**src/rtl/sdram_arbiter.sv**
```systemverilog
// sdram_arbiter
//   Shares one SDRAM controller between two bus masters. Port 0 is the CPU
//   bus, port 1 a secondary master (DMA, video fetch). Level-held requests
//   are serialised into single 32-bit controller transactions, and each
//   requester gets a one-cycle ack carrying read data (or an error flag when
//   the controller never started the transaction).
//
// Parameters
//   ROUND_ROBIN   1: alternate grants on contention, 0: port 0 always wins
//   BUSY_TIMEOUT  cycles to wait for mem_busy after the issue strobe (>= 2)
//   TO_WIDTH      width of the timeout counter
//
// Ports
//   clk, resetn                    clock shared with the controller, async active-low reset
//   pN_req/addr/wdata/wmask        requester side, held until pN_ack (wmask 0 = read)
//   pN_ack/rdata/err               one-cycle completion, read data, timeout flag
//   mem_addr/din/wmask/valid       controller request, valid is a one-cycle strobe
//   mem_dout/busy/initialized      controller read data, activity, init complete
module sdram_arbiter #(
  parameter int ROUND_ROBIN  = 1,
  parameter int BUSY_TIMEOUT = 64,
  parameter int TO_WIDTH     = $clog2(BUSY_TIMEOUT + 1)
) (
  input  logic        clk,
  input  logic        resetn,
  input  logic        p0_req,
  input  logic [24:0] p0_addr,
  input  logic [31:0] p0_wdata,
  input  logic [3:0]  p0_wmask,
  output logic        p0_ack,
  output logic [31:0] p0_rdata,
  output logic        p0_err,
  input  logic        p1_req,
  input  logic [24:0] p1_addr,
  input  logic [31:0] p1_wdata,
  input  logic [3:0]  p1_wmask,
  output logic        p1_ack,
  output logic [31:0] p1_rdata,
  output logic        p1_err,
  output logic [24:0] mem_addr,
  output logic [31:0] mem_din,
  output logic [3:0]  mem_wmask,
  output logic        mem_valid,
  input  logic [31:0] mem_dout,
  input  logic        mem_busy,
  input  logic        mem_initialized
);

  typedef enum logic [2:0] {
    IDLE,
    ISSUE,
    WAIT_BUSY,
    WAIT_DONE,
    RESPOND
  } state_t;

  localparam logic [TO_WIDTH-1:0] TO_ONE  = TO_WIDTH'(1);
  localparam logic [TO_WIDTH-1:0] TO_LOAD = TO_WIDTH'(BUSY_TIMEOUT);

  state_t              state;
  logic                grant;       // port owning the current transaction
  logic                last_grant;  // port granted most recently
  logic [TO_WIDTH-1:0] to_cnt;

  logic any_req;
  logic winner;

  // Winner selection: a lone requester always wins; on contention either
  // alternate away from the last grant or give port 0 fixed priority.
  always_comb begin
    any_req = p0_req | p1_req;
    if (p0_req && p1_req) begin
      winner = (ROUND_ROBIN != 0) ? ~last_grant : 1'b0;
    end else begin
      winner = ~p0_req;
    end
  end

  always_ff @(posedge clk or negedge resetn) begin
    if (!resetn) begin
      state      <= IDLE;
      grant      <= 1'b0;
      last_grant <= 1'b1;  // port 0 wins the first contention
      to_cnt     <= '0;
      mem_addr   <= '0;
      mem_din    <= '0;
      mem_wmask  <= '0;
      mem_valid  <= 1'b0;
      p0_ack     <= 1'b0;
      p1_ack     <= 1'b0;
      p0_err     <= 1'b0;
      p1_err     <= 1'b0;
      p0_rdata   <= '0;
      p1_rdata   <= '0;
    end else begin
      case (state)
        IDLE: begin
          // Holding off while the controller is busy keeps mem_valid from
          // ever overlapping an in-flight transaction.
          if (mem_initialized && !mem_busy && any_req) begin
            grant      <= winner;
            last_grant <= winner;
            mem_addr   <= winner ? p1_addr  : p0_addr;
            mem_din    <= winner ? p1_wdata : p0_wdata;
            mem_wmask  <= winner ? p1_wmask : p0_wmask;
            mem_valid  <= 1'b1;
            state      <= ISSUE;
          end
        end

        ISSUE: begin
          mem_valid <= 1'b0;
          to_cnt    <= TO_LOAD;
          state     <= WAIT_BUSY;
        end

        WAIT_BUSY: begin
          if (mem_busy) begin
            state <= WAIT_DONE;
          end else if (to_cnt == '0) begin
            // Controller never picked the request up: answer with an error.
            p0_ack <= ~grant;
            p1_ack <= grant;
            p0_err <= ~grant;
            p1_err <= grant;
            state  <= RESPOND;
          end else begin
            to_cnt <= to_cnt - TO_ONE;
          end
        end

        WAIT_DONE: begin
          if (!mem_busy) begin
            if (grant) begin
              p1_rdata <= mem_dout;
            end else begin
              p0_rdata <= mem_dout;
            end
            p0_ack <= ~grant;
            p1_ack <= grant;
            state  <= RESPOND;
          end
        end

        RESPOND: begin
          p0_ack <= 1'b0;
          p1_ack <= 1'b0;
          p0_err <= 1'b0;
          p1_err <= 1'b0;
          state  <= IDLE;
        end

        default: state <= IDLE;
      endcase
    end
  end

endmodule

```
**config.mk**
```make
export PLATFORM = asap7
export DESIGN_NAME = sdram_arbiter
export DESIGN_NICKNAME = d
export VERILOG_FILES = /design/src/rtl/sdram_arbiter.sv
export SDC_FILE = /design/constraint.sdc
export NUM_CORES = 1
export LEC_CHECK = 0
export BUFFER_PORTS_ARGS = -buffer_cell BUFx2_ASAP7_75t_R
export CAP_MARGIN = 10
export CORE_MARGIN = 1.5
export CORE_UTILIZATION = 50
export CORNER = BC
export CTS_CLUSTER_SIZE = 40
export DETAILED_ROUTE_END_ITERATION = 12
export PLACE_DENSITY = 0.87
export SETUP_SLACK_MARGIN = 2.0
export SLEW_MARGIN = 20
export SYNTH_ARGS = -nofsm -noshare
export SYNTH_HDL_FRONTEND = slang
export SYNTH_SLANG_ARGS = --single-unit
export TNS_END_PERCENT = 20
```
**constraint.sdc**
```tcl
# times in ps, capacitances in fF
create_clock -name clk -period 240 [get_ports clk]
set_input_delay 0 -clock clk [delete_from_list [all_inputs] [get_ports clk]]
set_output_delay 0 -clock clk [all_outputs]
set_load 10 [all_outputs]
```
Word level (Yosys, flattened, before mapping)
Index checks and enable logic that the tools add are counted.

operators by class
  $add $sub $neg = 1
  equal/unequal tests = 10
  muxes and demuxes = 24
  bitwise operators = 5
  reductions and logical operators = 18

operators by type and width
  cell                                                                 count
  32-bit 2-to-1 mux                                                    1
  25-bit 2-to-1 mux                                                    1
  3-bit AND reduction                                                  5
  7-bit 2-to-1 mux                                                     2
  7-bit one-hot mux with 2 select lines                                1
  3-bit 2-to-1 mux                                                     4
  3-bit one-hot mux with 4 select lines                                1
  2-bit inequality test (second input constant)                        5
  1-bit 2-to-1 mux                                                     8
  7-bit zero test                                                      1
  7-bit by 1-bit subtractor with 7-bit output (second input constant)  1
  3-bit by 2-bit == test with 1-bit output (second input constant)     2
  1-bit one-hot mux with 2 select lines                                3
  1-bit one-hot mux with 3 select lines                                2
  2-bit nonzero test                                                   3
  4-bit 2-to-1 mux                                                     1
  1-bit NOT                                                            4
  2-bit AND reduction                                                  2
  4-bit AND reduction                                                  1
  3-bit by 1-bit == test with 1-bit output (second input constant)     1
  3-bit == test (second input constant)                                1
  1-bit logical AND                                                    3
  3-bit zero test                                                      1
  3-bit inequality test (second input constant)                        1
  3 further kinds                                                      3

word-level totals
  flip-flop bits (word level) = 142
  input bits = 160
  output and inout bits = 130
  word-level logic and storage cells = 72

Longest topological paths before layout
Gate-level depths: netlist (run 1).

  depth after elaboration = 5
  depth in mapped cells = 7
  gate-level depth less buffers = 4

Worst setup path before layout (run 1)
OpenSTA, ideal clock, no wires.

  path kind = flip-flop to flip-flop
  start = register state[0]
  end = register mem_din[0]
  library setup time = 14.7 ps
  data arrival time = 171.1 ps
  data required time = 225.3 ps
  path slack = 54.1 ps
  stages on the path, launching flop included = 7
  buffers on the path = 2
  clock period less this slack = 185.9 ps
  cells stage by stage = DFFASRHQNx1 > NAND2x2 > OR5x1 > BUFx6f > BUFx6f > NAND2x1 > OA31x2

on the way
  longest elaborated chain between the ends = 2

ends and longest elaborated chain
  what                           line  text
  start, declared                60    state_t state;
  start signal, assigned         81    state <= IDLE;
  start signal, assigned         107   state <= ISSUE;
  start signal, assigned         114   state <= WAIT_BUSY;
  3-bit zero test                96    case (state)
  2-bit AND reduction (no line)  n/a
  end signal, assigned           104   mem_din <= winner ? p1_wdata : p0_wdata;
  end, declared                  41    output logic [31:0] mem_din,

Every way passes these cells.
A chain may end at the register's enable or synchronous reset.

Worst setup path in the final report (run 1)
  start = register state[0]
  end = register mem_addr[16]

on the way
  longest elaborated chain between the ends = 2

ends and longest elaborated chain
  what                           line  text
  3-bit zero test                96
  2-bit AND reduction (no line)  n/a
  end signal, assigned           103   mem_addr <= winner ? p1_addr : p0_addr;
  end, declared                  40    output logic [24:0] mem_addr,

Every way passes these cells.

==> results of run 1 <==
## power by group
| part | switching (mW) | internal [mW] |
|---|---|---|
| registers | 0.376 | 1.53 |
| logic | 2.34 | 1.45 |
| clock network | 0.421 | 0.530 |
| total | 3.14 | 3.51 |
## path summary, 6_finish.rpt
kind	from	end	slack [ps]
setup / recovery	state[0]$_DFFE_PN0P_	mem_addr[16]$_DFFE_PN0P_	-2
hold / removal	p0_addr[12]	mem_addr[12]$_DFFE_PN0P_	-23
setup reg to reg	state[0]$_DFFE_PN0P_	mem_addr[16]$_DFFE_PN0P_	-2
hold reg to reg	last_grant$_DFFE_PN1P_	last_grant$_DFFE_PN1P_	48
max in group asynchronous	resetn	last_grant$_DFFE_PN1P_	140
min in group asynchronous	resetn	mem_din[0]$_DFFE_PN0P_	4
## synth_stat cells, drive strengths merged
library cell / n / area, µm²
INV: 148 / 6.47
DFFASRHQN: 142 / 53.8
AND2: 125 / 10.9
AO21: 69 / 6.04
NOR2: 69 / 6.04
NAND2: 68 / 6.01
OA31: 61 / 13.3
BUF: 43 / 5.12
OR4: 6 / 0.612
AND3: 5 / 0.437
AO221: 5 / 0.729
AOI21: 4 / 0.467
AND4: 3 / 0.306
OR3: 3 / 0.262
AO22: 2 / 0.262
OA211: 2 / 0.233
OA22: 2 / 0.292
OR2: 2 / 0.175
AO211: 1 / 0.233
AOI211: 1 / 0.175
AOI22: 1 / 0.146
NOR3: 1 / 0.160
OAI21: 1 / 0.117
OAI22: 1 / 0.146
OR5: 1 / 0.117
TIEHI: 1 / 0.0437
## layout by cell type (no fill, tap or decap), drive strengths merged, types with 2 or more instances in the layout
cell         n
AND2       125
AND4         3
OA31        61
AND3         5
AOI21        4
AO21        69
NOR2        69
AO221        5
OR4          6
INV        156
NAND2       68
OR2          2
BUF        914
AO22         2
DFFASRHQN  142
OR3          3
CKINVDC      3
OA211        2
OA22         2
TIEHI      142
## repair_timing
item	CTS	global route
hold buffers	264	318
endpoints found under the hold margin	195	71
gates resized for setup	0	1
setup buffers	0	1
endpoints found under the setup margin	0	2
## final cells by class
class                      count  area share
tie                          142      0.0329
clock buffer                  21      0.0224
tap                          110      0.0170
inverter                     148      0.0342
clock inverter                11     0.00925
multi-input combinational    433       0.250
sequential                   142       0.285
timing repair buffer         893       0.349
## logic make-up (layout without fill, tap and decap cells)
group | count (synthesis) | count (layout)
and+or+nand+nor | 283 | 283
buffers and inverters | 191 | 1073
AOI/OAI and AO/OA | 150 | 150
DFF | 142 | 142
other | 1 | 142
## worst reg2reg max path: cells and delay by family (launching register included)
family	cells	stage delay, ps
simple gates	3	109
flops	1	56
buf+inv	2	39
compound gates	1	23
## routing by layer
| layer | wire, µm | up-vias | share of wire | GRT usage |
|---|---|---|---|---|
| M1 | - | 4259 | - | - |
| M6 | 0 | 0 | 0 | 0 |
| M4 | 552 | 255 | 0.12 | 0.0445 |
| M7 | 0 | - | 0 | 0 |
| M5 | 309 | 0 | 0.068 | 0.0651 |
| M2 | 1170 | 6252 | 0.26 | 0.241 |
| M3 | 2480 | 1265 | 0.55 | 0.256 |
## registers in the layout (all words and copies together), names as in the netlist
name	flops
to_cnt	7
mem_wmask	4
p1_err	1
mem_din	32
state	3
p0_err	1
p1_rdata	32
last_grant	1
p0_ack	1
p1_ack	1
p0_rdata	32
mem_valid	1
mem_addr	25
grant	1
## through the flow
step | instances | TNS (ps)
floorplan | 908 | 0
global placement | 1284 | 0
detailed placement | 1284 | 0
CTS | 1580 | 0
global route | 1900 | -1.43
finish | 1900 | -2.70
==> flow_metrics.py, run 1 <==
metrics = {
    "timing": {
        "maxSlewHeadroom": 0.663,
        "timing.final.ws_setup_ps": -1.72,
        "fmax_ghz": 4.14,
        "whs_ps": -22.7,
        "hold_viol": 4,
        "setup_violations": 2,
        "finClkSkew_ps": 5.96,
        "min_period_ps": 242,
        "period_share": 1.01,
        "tightest_slew_ps": 108,
        "slew_violations": 0,
    },
    "worst_setup_path": {
        "critPathMaxStageDelay_ps": 56,
        "crit_required_ps": 288,
        "cp_data_arrival_time_ps": 290,
        "worstSetupPathType": "reg -> reg",
        "worst_path_max_delay_cell": "DFFASRHQNx1",
        "crit_cells": 6,
        "crit_path_end_kind": "register",
        "path_cells": "NAND2x2 > OR5x2 > BUFx6f > NAND2x1 > OA31x2 > BUFx2",
        "worst_setup_path_start_kind": "register",
        "crit_family": "simple AND/OR/NAND/NOR gates",
        "crit_fanout": 33,
        "critPathBufInv": 2,
        "rr_worst_depth": 6,
    },
    "outcome": {
        "failed_checks": "hold timing, setup timing",
        "outcome": "finished, violations left",
    },
    "place": {
        "port_buffers": 289,
        "dpl_cell_area_um2": 140,
        "place.gp.congestion": 0.560,
        "dp_hpwl_um": 2090,
        "pre_cts_ws_ps": 22.2,
    },
    "final_layout": {
        "final_layout_size_suffix_gt1_frac": 0.627,
        "postLayoutCellArea_um2": 189,
        "finish.utilization": 0.851,
        "antennaDiodeCount": 0,
        "syn2layout_area_growth_pct": 67.8,
        "regArea_um2": 53.8,
        "multi_input_area_um2": 47.3,
        "fillers": 683,
        "nets": 1937,
    },
    "die": {
        "die_w_um": 18.0,
        "core_um2": 222,
        "ioPinCount": 290,
        "initial_core_util": 0.507,
        "die_area_um2": 324,
        "chipHeight_um": 18.0,
        "row_count": 55,
    },
    "clock_tree": {
        "cts-root-buf": "BUFx4",
        "tritoncts": "done",
        "cts_made_buffers": 17,
        "clockBufferDepth": 2,
        "cts.clk_slew.worst_paths_ps": 14,
        "clock-sinks": 142,
        "ctsHtreeMaxLevel": 4,
        "clock_latency_ps": 64,
    },
    "global_routing": {
        "grt_use_total": 0.123,
        "grt_overflow": 0,
        "grt_pass1_wl_um": 5080,
        "grt_pass1_vias": 9595,
        "grt_start_max_net_pins": 55,
    },
    "logic_synthesis": {
        "avgSynthCellArea_um2": 0.147,
        "synth_comb_area_leader": "simple AND/OR/NAND/NOR gates",
        "ys_warn_count": 1,
        "syn_inst": 767,
        "synth_compound_area_frac": 0.197,
        "synthSimpleGateAreaFrac": 0.222,
        "ys_seq_elements": 142,
        "synth_xor_area_frac": 0,
        "yosysUniqueCellTypes": 31,
        "synth_seq_area_share": 0.478,
        "synthAdderAreaFrac": 0,
        "syn-cell-area_um2": 113,
    },
    "route": {
        "dr.pass1.iters": 4,
        "drc": 0,
        "detail_route.wl_per_cell_um": 2.38,
        "post_drt_via_cell_ratio": 6.33,
        "routed_wl_um": 4520,
        "antenna_left": 0,
        "vias": 12000,
        "drt_iter0_drc": 233,
    },
    "power": {
        "ir_drop_v": 0.0148,
        "power_density_mw_per_mm2": 35200,
        "p_leak_nw": 104,
        "total_power_mw": 6.65,
    },
    "job": {
        "drv_cap": 0,
    },
    "worst_hold_path": {
        "min_path_cells": 4,
        "hp-class": "in -> reg",
    },
}
Note: power is estimated with default switching activity, not from simulation.
==> run 2, diff against run 1 <==
--- a/config.mk
+++ b/config.mk
@@ -7,11 +7,12 @@
 export LEC_CHECK = 0
 export BUFFER_PORTS_ARGS = -buffer_cell BUFx2_ASAP7_75t_R
 export CAP_MARGIN = 10
-export CORE_MARGIN = 1.5
+export CORE_MARGIN = 2
 export CORE_UTILIZATION = 50
 export CORNER = BC
 export CTS_CLUSTER_SIZE = 40
 export DETAILED_ROUTE_END_ITERATION = 12
+export GPL_ROUTABILITY_DRIVEN = 1
 export PLACE_DENSITY = 0.87
 export SETUP_SLACK_MARGIN = 2.0
 export SLEW_MARGIN = 20
==> flow_metrics.py, run 2 (synthesized netlist as in run 1, its figures left out) <==
metrics = {
    "route": {
        "vias": 12100,
        "dr.pass1.iters": 4,
        "wl_m2_um": 1170,
        "drt_iter0_drc": 253,
        "wl_m3_um": 2480,
        "routed_wl_um": 4610,
        "wl_m4_um": 604,
        "antenna_left": 0,
        "detail_route.wl_per_cell_um": 2.42,
        "post_drt_via_cell_ratio": 6.36,
        "drc": 0,
    },
    "timing": {
        "finClkSkew_ps": 4.25,
        "tightest_slew_ps": 148,
        "min_period_ps": 245,
        "setup_tns_ps": -11.6,
        "setup_violations": 5,
        "whs_ps": -22.2,
        "hold_viol": 11,
        "timing.final.ws_setup_ps": -4.79,
        "maxSlewHeadroom": 0.538,
        "period_share": 1.02,
        "slew_violations": 0,
        "fmax_ghz": 4.09,
    },
    "worst_setup_path": {
        "worstSetupPathType": "reg -> reg",
        "worst_path_max_delay_cell": "DFFASRHQNx1",
        "worst_setup_path_start_kind": "register",
        "rrSetupSlack_ps": -5,
        "crit_cells": 6,
        "critPathBufInv": 2,
        "rr_worst_depth": 6,
        "reg2reg_from": "state[0]$_DFFE_PN0P_",
        "crit_family": "simple AND/OR/NAND/NOR gates",
        "crit_required_ps": 288,
        "cp_data_arrival_time_ps": 293,
        "path_cells": "NAND2x2 > OR5x2 > BUFx6f > NAND2x1 > OA31x2 > BUFx2",
        "critPathLaunch": "state[0]$_DFFE_PN0P_",
        "crit_path_end_kind": "register",
        "critPathMaxStageDelay_ps": 54,
        "crit_fanout": 41,
    },
    "die": {
        "die_area_um2": 361,
        "row_count": 55,
        "die_w_um": 19.0,
        "chipHeight_um": 19.0,
        "initial_core_util": 0.507,
        "ioPinCount": 290,
        "core_um2": 222,
    },
    "clock_tree": {
        "cts.clk_slew.worst_paths_ps": 14,
        "ctsHtreeMaxLevel": 4,
        "cts-root-buf": "BUFx4",
        "tritoncts": "done",
        "clock_latency_ps": 63,
        "cts_made_buffers": 17,
        "ctsResizeCount": 0,
        "clock-sinks": 142,
        "clockBufferDepth": 2,
    },
    "final_layout": {
        "syn2layout_area_growth_pct": 67.8,
        "finish.utilization": 0.852,
        "postLayoutCellArea_um2": 189,
        "fillers": 623,
        "fin_cells": 1907,
        "final_common_cell": "BUFx2",
        "nets": 1944,
        "antennaDiodeCount": 0,
        "final_layout_size_suffix_gt1_frac": 0.628,
        "top_regs": "mem_din: 32 flops, p0_rdata: 32 flops, p1_rdata: 32 flops",
        "final_cell_mix": "874 x BUFx2, 148 x INVx1, 142 x DFFASRHQNx1, 142 x TIEHIx1, 125 x AND2x2",
    },
    "worst_hold_path": {
        "min_path_cells": 4,
        "hp-class": "in -> reg",
        "hp-start": "p0_addr[19]",
    },
    "power": {
        "p_leak_nw": 104,
        "power_density_mw_per_mm2": 35200,
        "total_power_mw": 6.67,
        "ir_drop_v": 0.0147,
    },
    "global_routing": {
        "grt_use_total": 0.117,
        "grt_pass1_wl_um": 5340,
        "grt_start_max_net_pins": 46,
        "grt_pass1_vias": 9721,
        "grt_overflow": 0,
    },
    "job": {
        "drv_cap": 0,
    },
    "place": {
        "dp_hpwl_um": 2270,
        "place.gp.congestion": 0.572,
        "placed_cells": 1287,
        "dpl_cell_area_um2": 140,
        "port_buffers": 289,
    },
    "outcome": {
        "failed_checks": "hold timing, setup timing",
        "outcome": "finished, violations left",
    },
}
==> run 2: what timing repair did <==
action,CTS,global route
hold buffers,266,320
endpoints found under the hold margin,214,64
setup buffers,0,2
setup endpoints to repair,0,3
==> run 2: stage by stage <==
step | setup WS, ps | hold WS, ps
floorplan | 54.1 | -25.8
global placement | 27.7 | 16.0
detailed placement | 22.2 | 16.3
CTS | 12.0 | -37.2
global route | -3.36 | -24.6
finish | -4.79 | -22.2
==> run 2: cell type report <==
| cell class | count | area, µm² | area share |
|---|---|---|---|
| tie | 142 | 6.21 | 0.0328 |
| clock inverter | 15 | 2.39 | 0.0126 |
| clock buffer | 17 | 3.37 | 0.0178 |
| timing repair buffer | 900 | 66.4 | 0.351 |
| multi-input combinational | 433 | 47.3 | 0.250 |
| tap | 110 | 3.21 | 0.0170 |
| sequential | 142 | 53.8 | 0.285 |
| inverter | 148 | 6.47 | 0.0342 |
==> run 2: worst paths after layout <==
| kind | to |
|---|---|
| setup / recovery | mem_addr[1]$_DFFE_PN0P_ |
| hold / removal | mem_addr[19]$_DFFE_PN0P_ |
| setup reg to reg | mem_addr[1]$_DFFE_PN0P_ |
| hold reg to reg | last_grant$_DFFE_PN1P_ |
| max in group asynchronous | last_grant$_DFFE_PN1P_ |
| min in group asynchronous | mem_din[0]$_DFFE_PN0P_ |
==> run 2: tightest hold or removal path, cell delays in order <==
cell,delay (ps)
BUFx2,11
AND2x2,14
OA31x2,16
BUFx2,12
==> run 2: report_power, final <==
group / switching [mW] / internal, mW
Combinational: 2.37 / 1.50
Sequential: 0.372 / 1.53
Clock: 0.448 / 0.442
==> run 2: routing by layer <==
layer / track usage / vias to the layer above
M5: 0.0681 / 2
M3: 0.247 / 1258
M4: 0.0500 / 261
M7: 0 / -
M2: 0.207 / 6344
M1: - / 4273
M6: 0 / 0
==> run 3, diff against run 2 <==
--- a/config.mk
+++ b/config.mk
@@ -8,12 +8,12 @@
 export BUFFER_PORTS_ARGS = -buffer_cell BUFx2_ASAP7_75t_R
 export CAP_MARGIN = 10
 export CORE_MARGIN = 2
-export CORE_UTILIZATION = 50
+export CORE_UTILIZATION = 53
 export CORNER = BC
 export CTS_CLUSTER_SIZE = 40
 export DETAILED_ROUTE_END_ITERATION = 12
 export GPL_ROUTABILITY_DRIVEN = 1
-export PLACE_DENSITY = 0.87
+export PLACE_DENSITY = 0.91
 export SETUP_SLACK_MARGIN = 2.0
 export SLEW_MARGIN = 20
 export SYNTH_ARGS = -nofsm -noshare
==> flow_metrics.py, run 3 (synthesized netlist as in run 1, its figures left out) <==
metrics = {
    "timing": {
        "maxSlewHeadroom": 0.642,
        "finClkSkew_ps": 7.84,
        "setup_tns_ps": -30.1,
        "whs_ps": -23.1,
        "tightest_slew_ps": 115,
        "setup_violations": 11,
        "period_share": 1.03,
        "min_period_ps": 247,
        "fmax_ghz": 4.05,
        "timing.final.ws_setup_ps": -6.67,
        "hold_viol": 8,
        "slew_violations": 0,
    },
    "place": {
        "port_buffers": 289,
        "placed_cells": 1283,
        "dpl_cell_area_um2": 140,
        "dp_hpwl_um": 2290,
        "place.gp.congestion": 0.573,
        "pre_cts_ws_ps": 23.4,
    },
    "final_layout": {
        "postLayoutCellArea_um2": 189,
        "finish.utilization": 0.910,
        "syn2layout_area_growth_pct": 67.8,
        "top_regs": "mem_din: 32 flops, p0_rdata: 32 flops, p1_rdata: 32 flops",
        "nets": 1940,
        "final_cell_mix": "871 x BUFx2, 148 x INVx1, 142 x DFFASRHQNx1, 142 x TIEHIx1, 125 x AND2x2",
        "fillers": 504,
        "final_layout_size_suffix_gt1_frac": 0.627,
        "final_common_cell": "BUFx2",
        "antennaDiodeCount": 0,
        "fin_cells": 1899,
    },
    "power": {
        "p_switching_mw": 3.29,
        "swShare": 0.484,
        "total_power_mw": 6.80,
        "power_density_mw_per_mm2": 36000,
        "comb_power_share": 0.579,
        "p_leak_nw": 104,
        "p_int_mw": 3.51,
        "power_frac_clock": 0.139,
        "ir_drop_v": 0.0125,
        "p_seq_frac": 0.282,
    },
    "clock_tree": {
        "cts-root-buf": "BUFx4",
        "cts_made_buffers": 17,
        "clockBufferDepth": 2,
        "clock_latency_ps": 66,
        "tritoncts": "done",
        "ctsHtreeMaxLevel": 4,
        "clock-sinks": 142,
        "cts.clk_slew.worst_paths_ps": 13,
        "ctsResizeCount": 0,
    },
    "worst_setup_path": {
        "worst_setup_path_start_kind": "register",
        "critPathBufInv": 2,
        "path_cells": "NAND2x2 > OR5x2 > BUFx6f > NAND2x1 > OA31x2 > BUFx2",
        "worst_path_max_delay_cell": "OR5x2",
        "crit_fanout": 33,
        "worstSetupPathType": "reg -> reg",
        "cp_data_arrival_time_ps": 293,
        "crit_family": "simple AND/OR/NAND/NOR gates",
        "crit_required_ps": 287,
        "critPathMaxStageDelay_ps": 58,
        "crit_path_end_kind": "register",
    },
    "global_routing": {
        "grt_start_max_net_pins": 53,
        "grt_use_total": 0.130,
        "use_m2": 0.234,
        "grt_pass1_vias": 9736,
        "grt_overflow": 0,
        "grt-busiest-layer": "M3",
        "grt.m4_usage": 0.0537,
        "grt_pass1_wl_um": 5590,
        "grt_use_m3": 0.288,
    },
    "route": {
        "detail_route.wl_per_cell_um": 2.84,
        "drt_iter0_drc": 436,
        "routed_wl_um": 5390,
        "vias": 13000,
        "drc": 0,
        "post_drt_via_cell_ratio": 6.85,
        "antenna_left": 0,
        "dr.pass1.iters": 4,
    },
    "worst_hold_path": {
        "hp-class": "in -> reg",
    },
    "die": {
        "chipHeight_um": 18.6,
        "core_um2": 208,
        "row_count": 53,
        "initial_core_util": 0.542,
        "ioPinCount": 290,
        "die_w_um": 18.6,
        "die_area_um2": 345,
    },
    "outcome": {
        "failed_checks": "hold timing, setup timing",
        "outcome": "finished, violations left",
    },
    "job": {
        "drv_cap": 0,
    },
}
## run 3: changes by cell type in the layout (fill, tap and decap cells not counted)
cell / previous run / this run
BUFx12: 0 / 1
BUFx2: 874 / 871
BUFx6f: 7 / 6
BUFx8: 0 / 1
CKINVDCx5p33: 1 / 2
INVx3: 2 / 1
INVx4: 3 / 1
## run 3: power by group through the flow
stage / clock, mW / combinational (mW) / sequential [mW]
5_1_grt: 0.964 / 4.00 / 1.92
3_5_place_dp: 0 / 3.25 / 1.87
6_report: 0.947 / 3.94 / 1.92
3_3_place_gp: 0 / 3.21 / 1.87
4_1_cts: 0.915 / 3.48 / 1.86
2_1_floorplan: 0 / 2.61 / 1.83
## run 3: area by class of cell
class                           count  area, µm²  area share
Clock inverter                     13       2.46      0.0130
Tap cell                          106       3.09      0.0163
Multi-Input combinational cell    433       47.3       0.250
Tie cell                          142       6.21      0.0328
Sequential cell                   142       53.8       0.285
Timing Repair Buffer              896       66.0       0.349
Clock buffer                       19       3.78      0.0200
Inverter                          148       6.47      0.0342
## run 3: timing repair
item / in CTS / in global routing
setup buffers: 0 / 1
endpoints found under the hold margin: 283 / 65
setup endpoints to repair: 0 / 3
hold buffers: 266 / 317
## run 3: path summary, 6_finish.rpt
path / from / to / slack [ps] / cells past startpoint
worst max-delay path: state[0]$_DFFE_PN0P_ / mem_din[0]$_DFFE_PN0P_ / -7 / 6
worst min-delay path: p0_addr[8] / mem_addr[8]$_DFFE_PN0P_ / -23 / 4
worst max register to register: state[0]$_DFFE_PN0P_ / mem_din[0]$_DFFE_PN0P_ / -7 / 6
worst min register to register: last_grant$_DFFE_PN1P_ / last_grant$_DFFE_PN1P_ / 47 / 1
max in group asynchronous: resetn / p0_rdata[7]$_DFFE_PN0P_ / 168 / 7
min in group asynchronous: resetn / mem_din[13]$_DFFE_PN0P_ / 2 / 6
## run 3: tightest hold or removal path, cell delays in order
cell and delay, ps:
BUFx2 11, AND2x2 14, OA31x2 16, BUFx2 12
## run 3: per-layer routing
metal | up-vias | wire length (µm)
M7 | - | 6
M6 | 4 | 2
M5 | 4 | 461
M4 | 342 | 821
M3 | 1788 | 2850
M2 | 6609 | 1240
M1 | 4265 | -
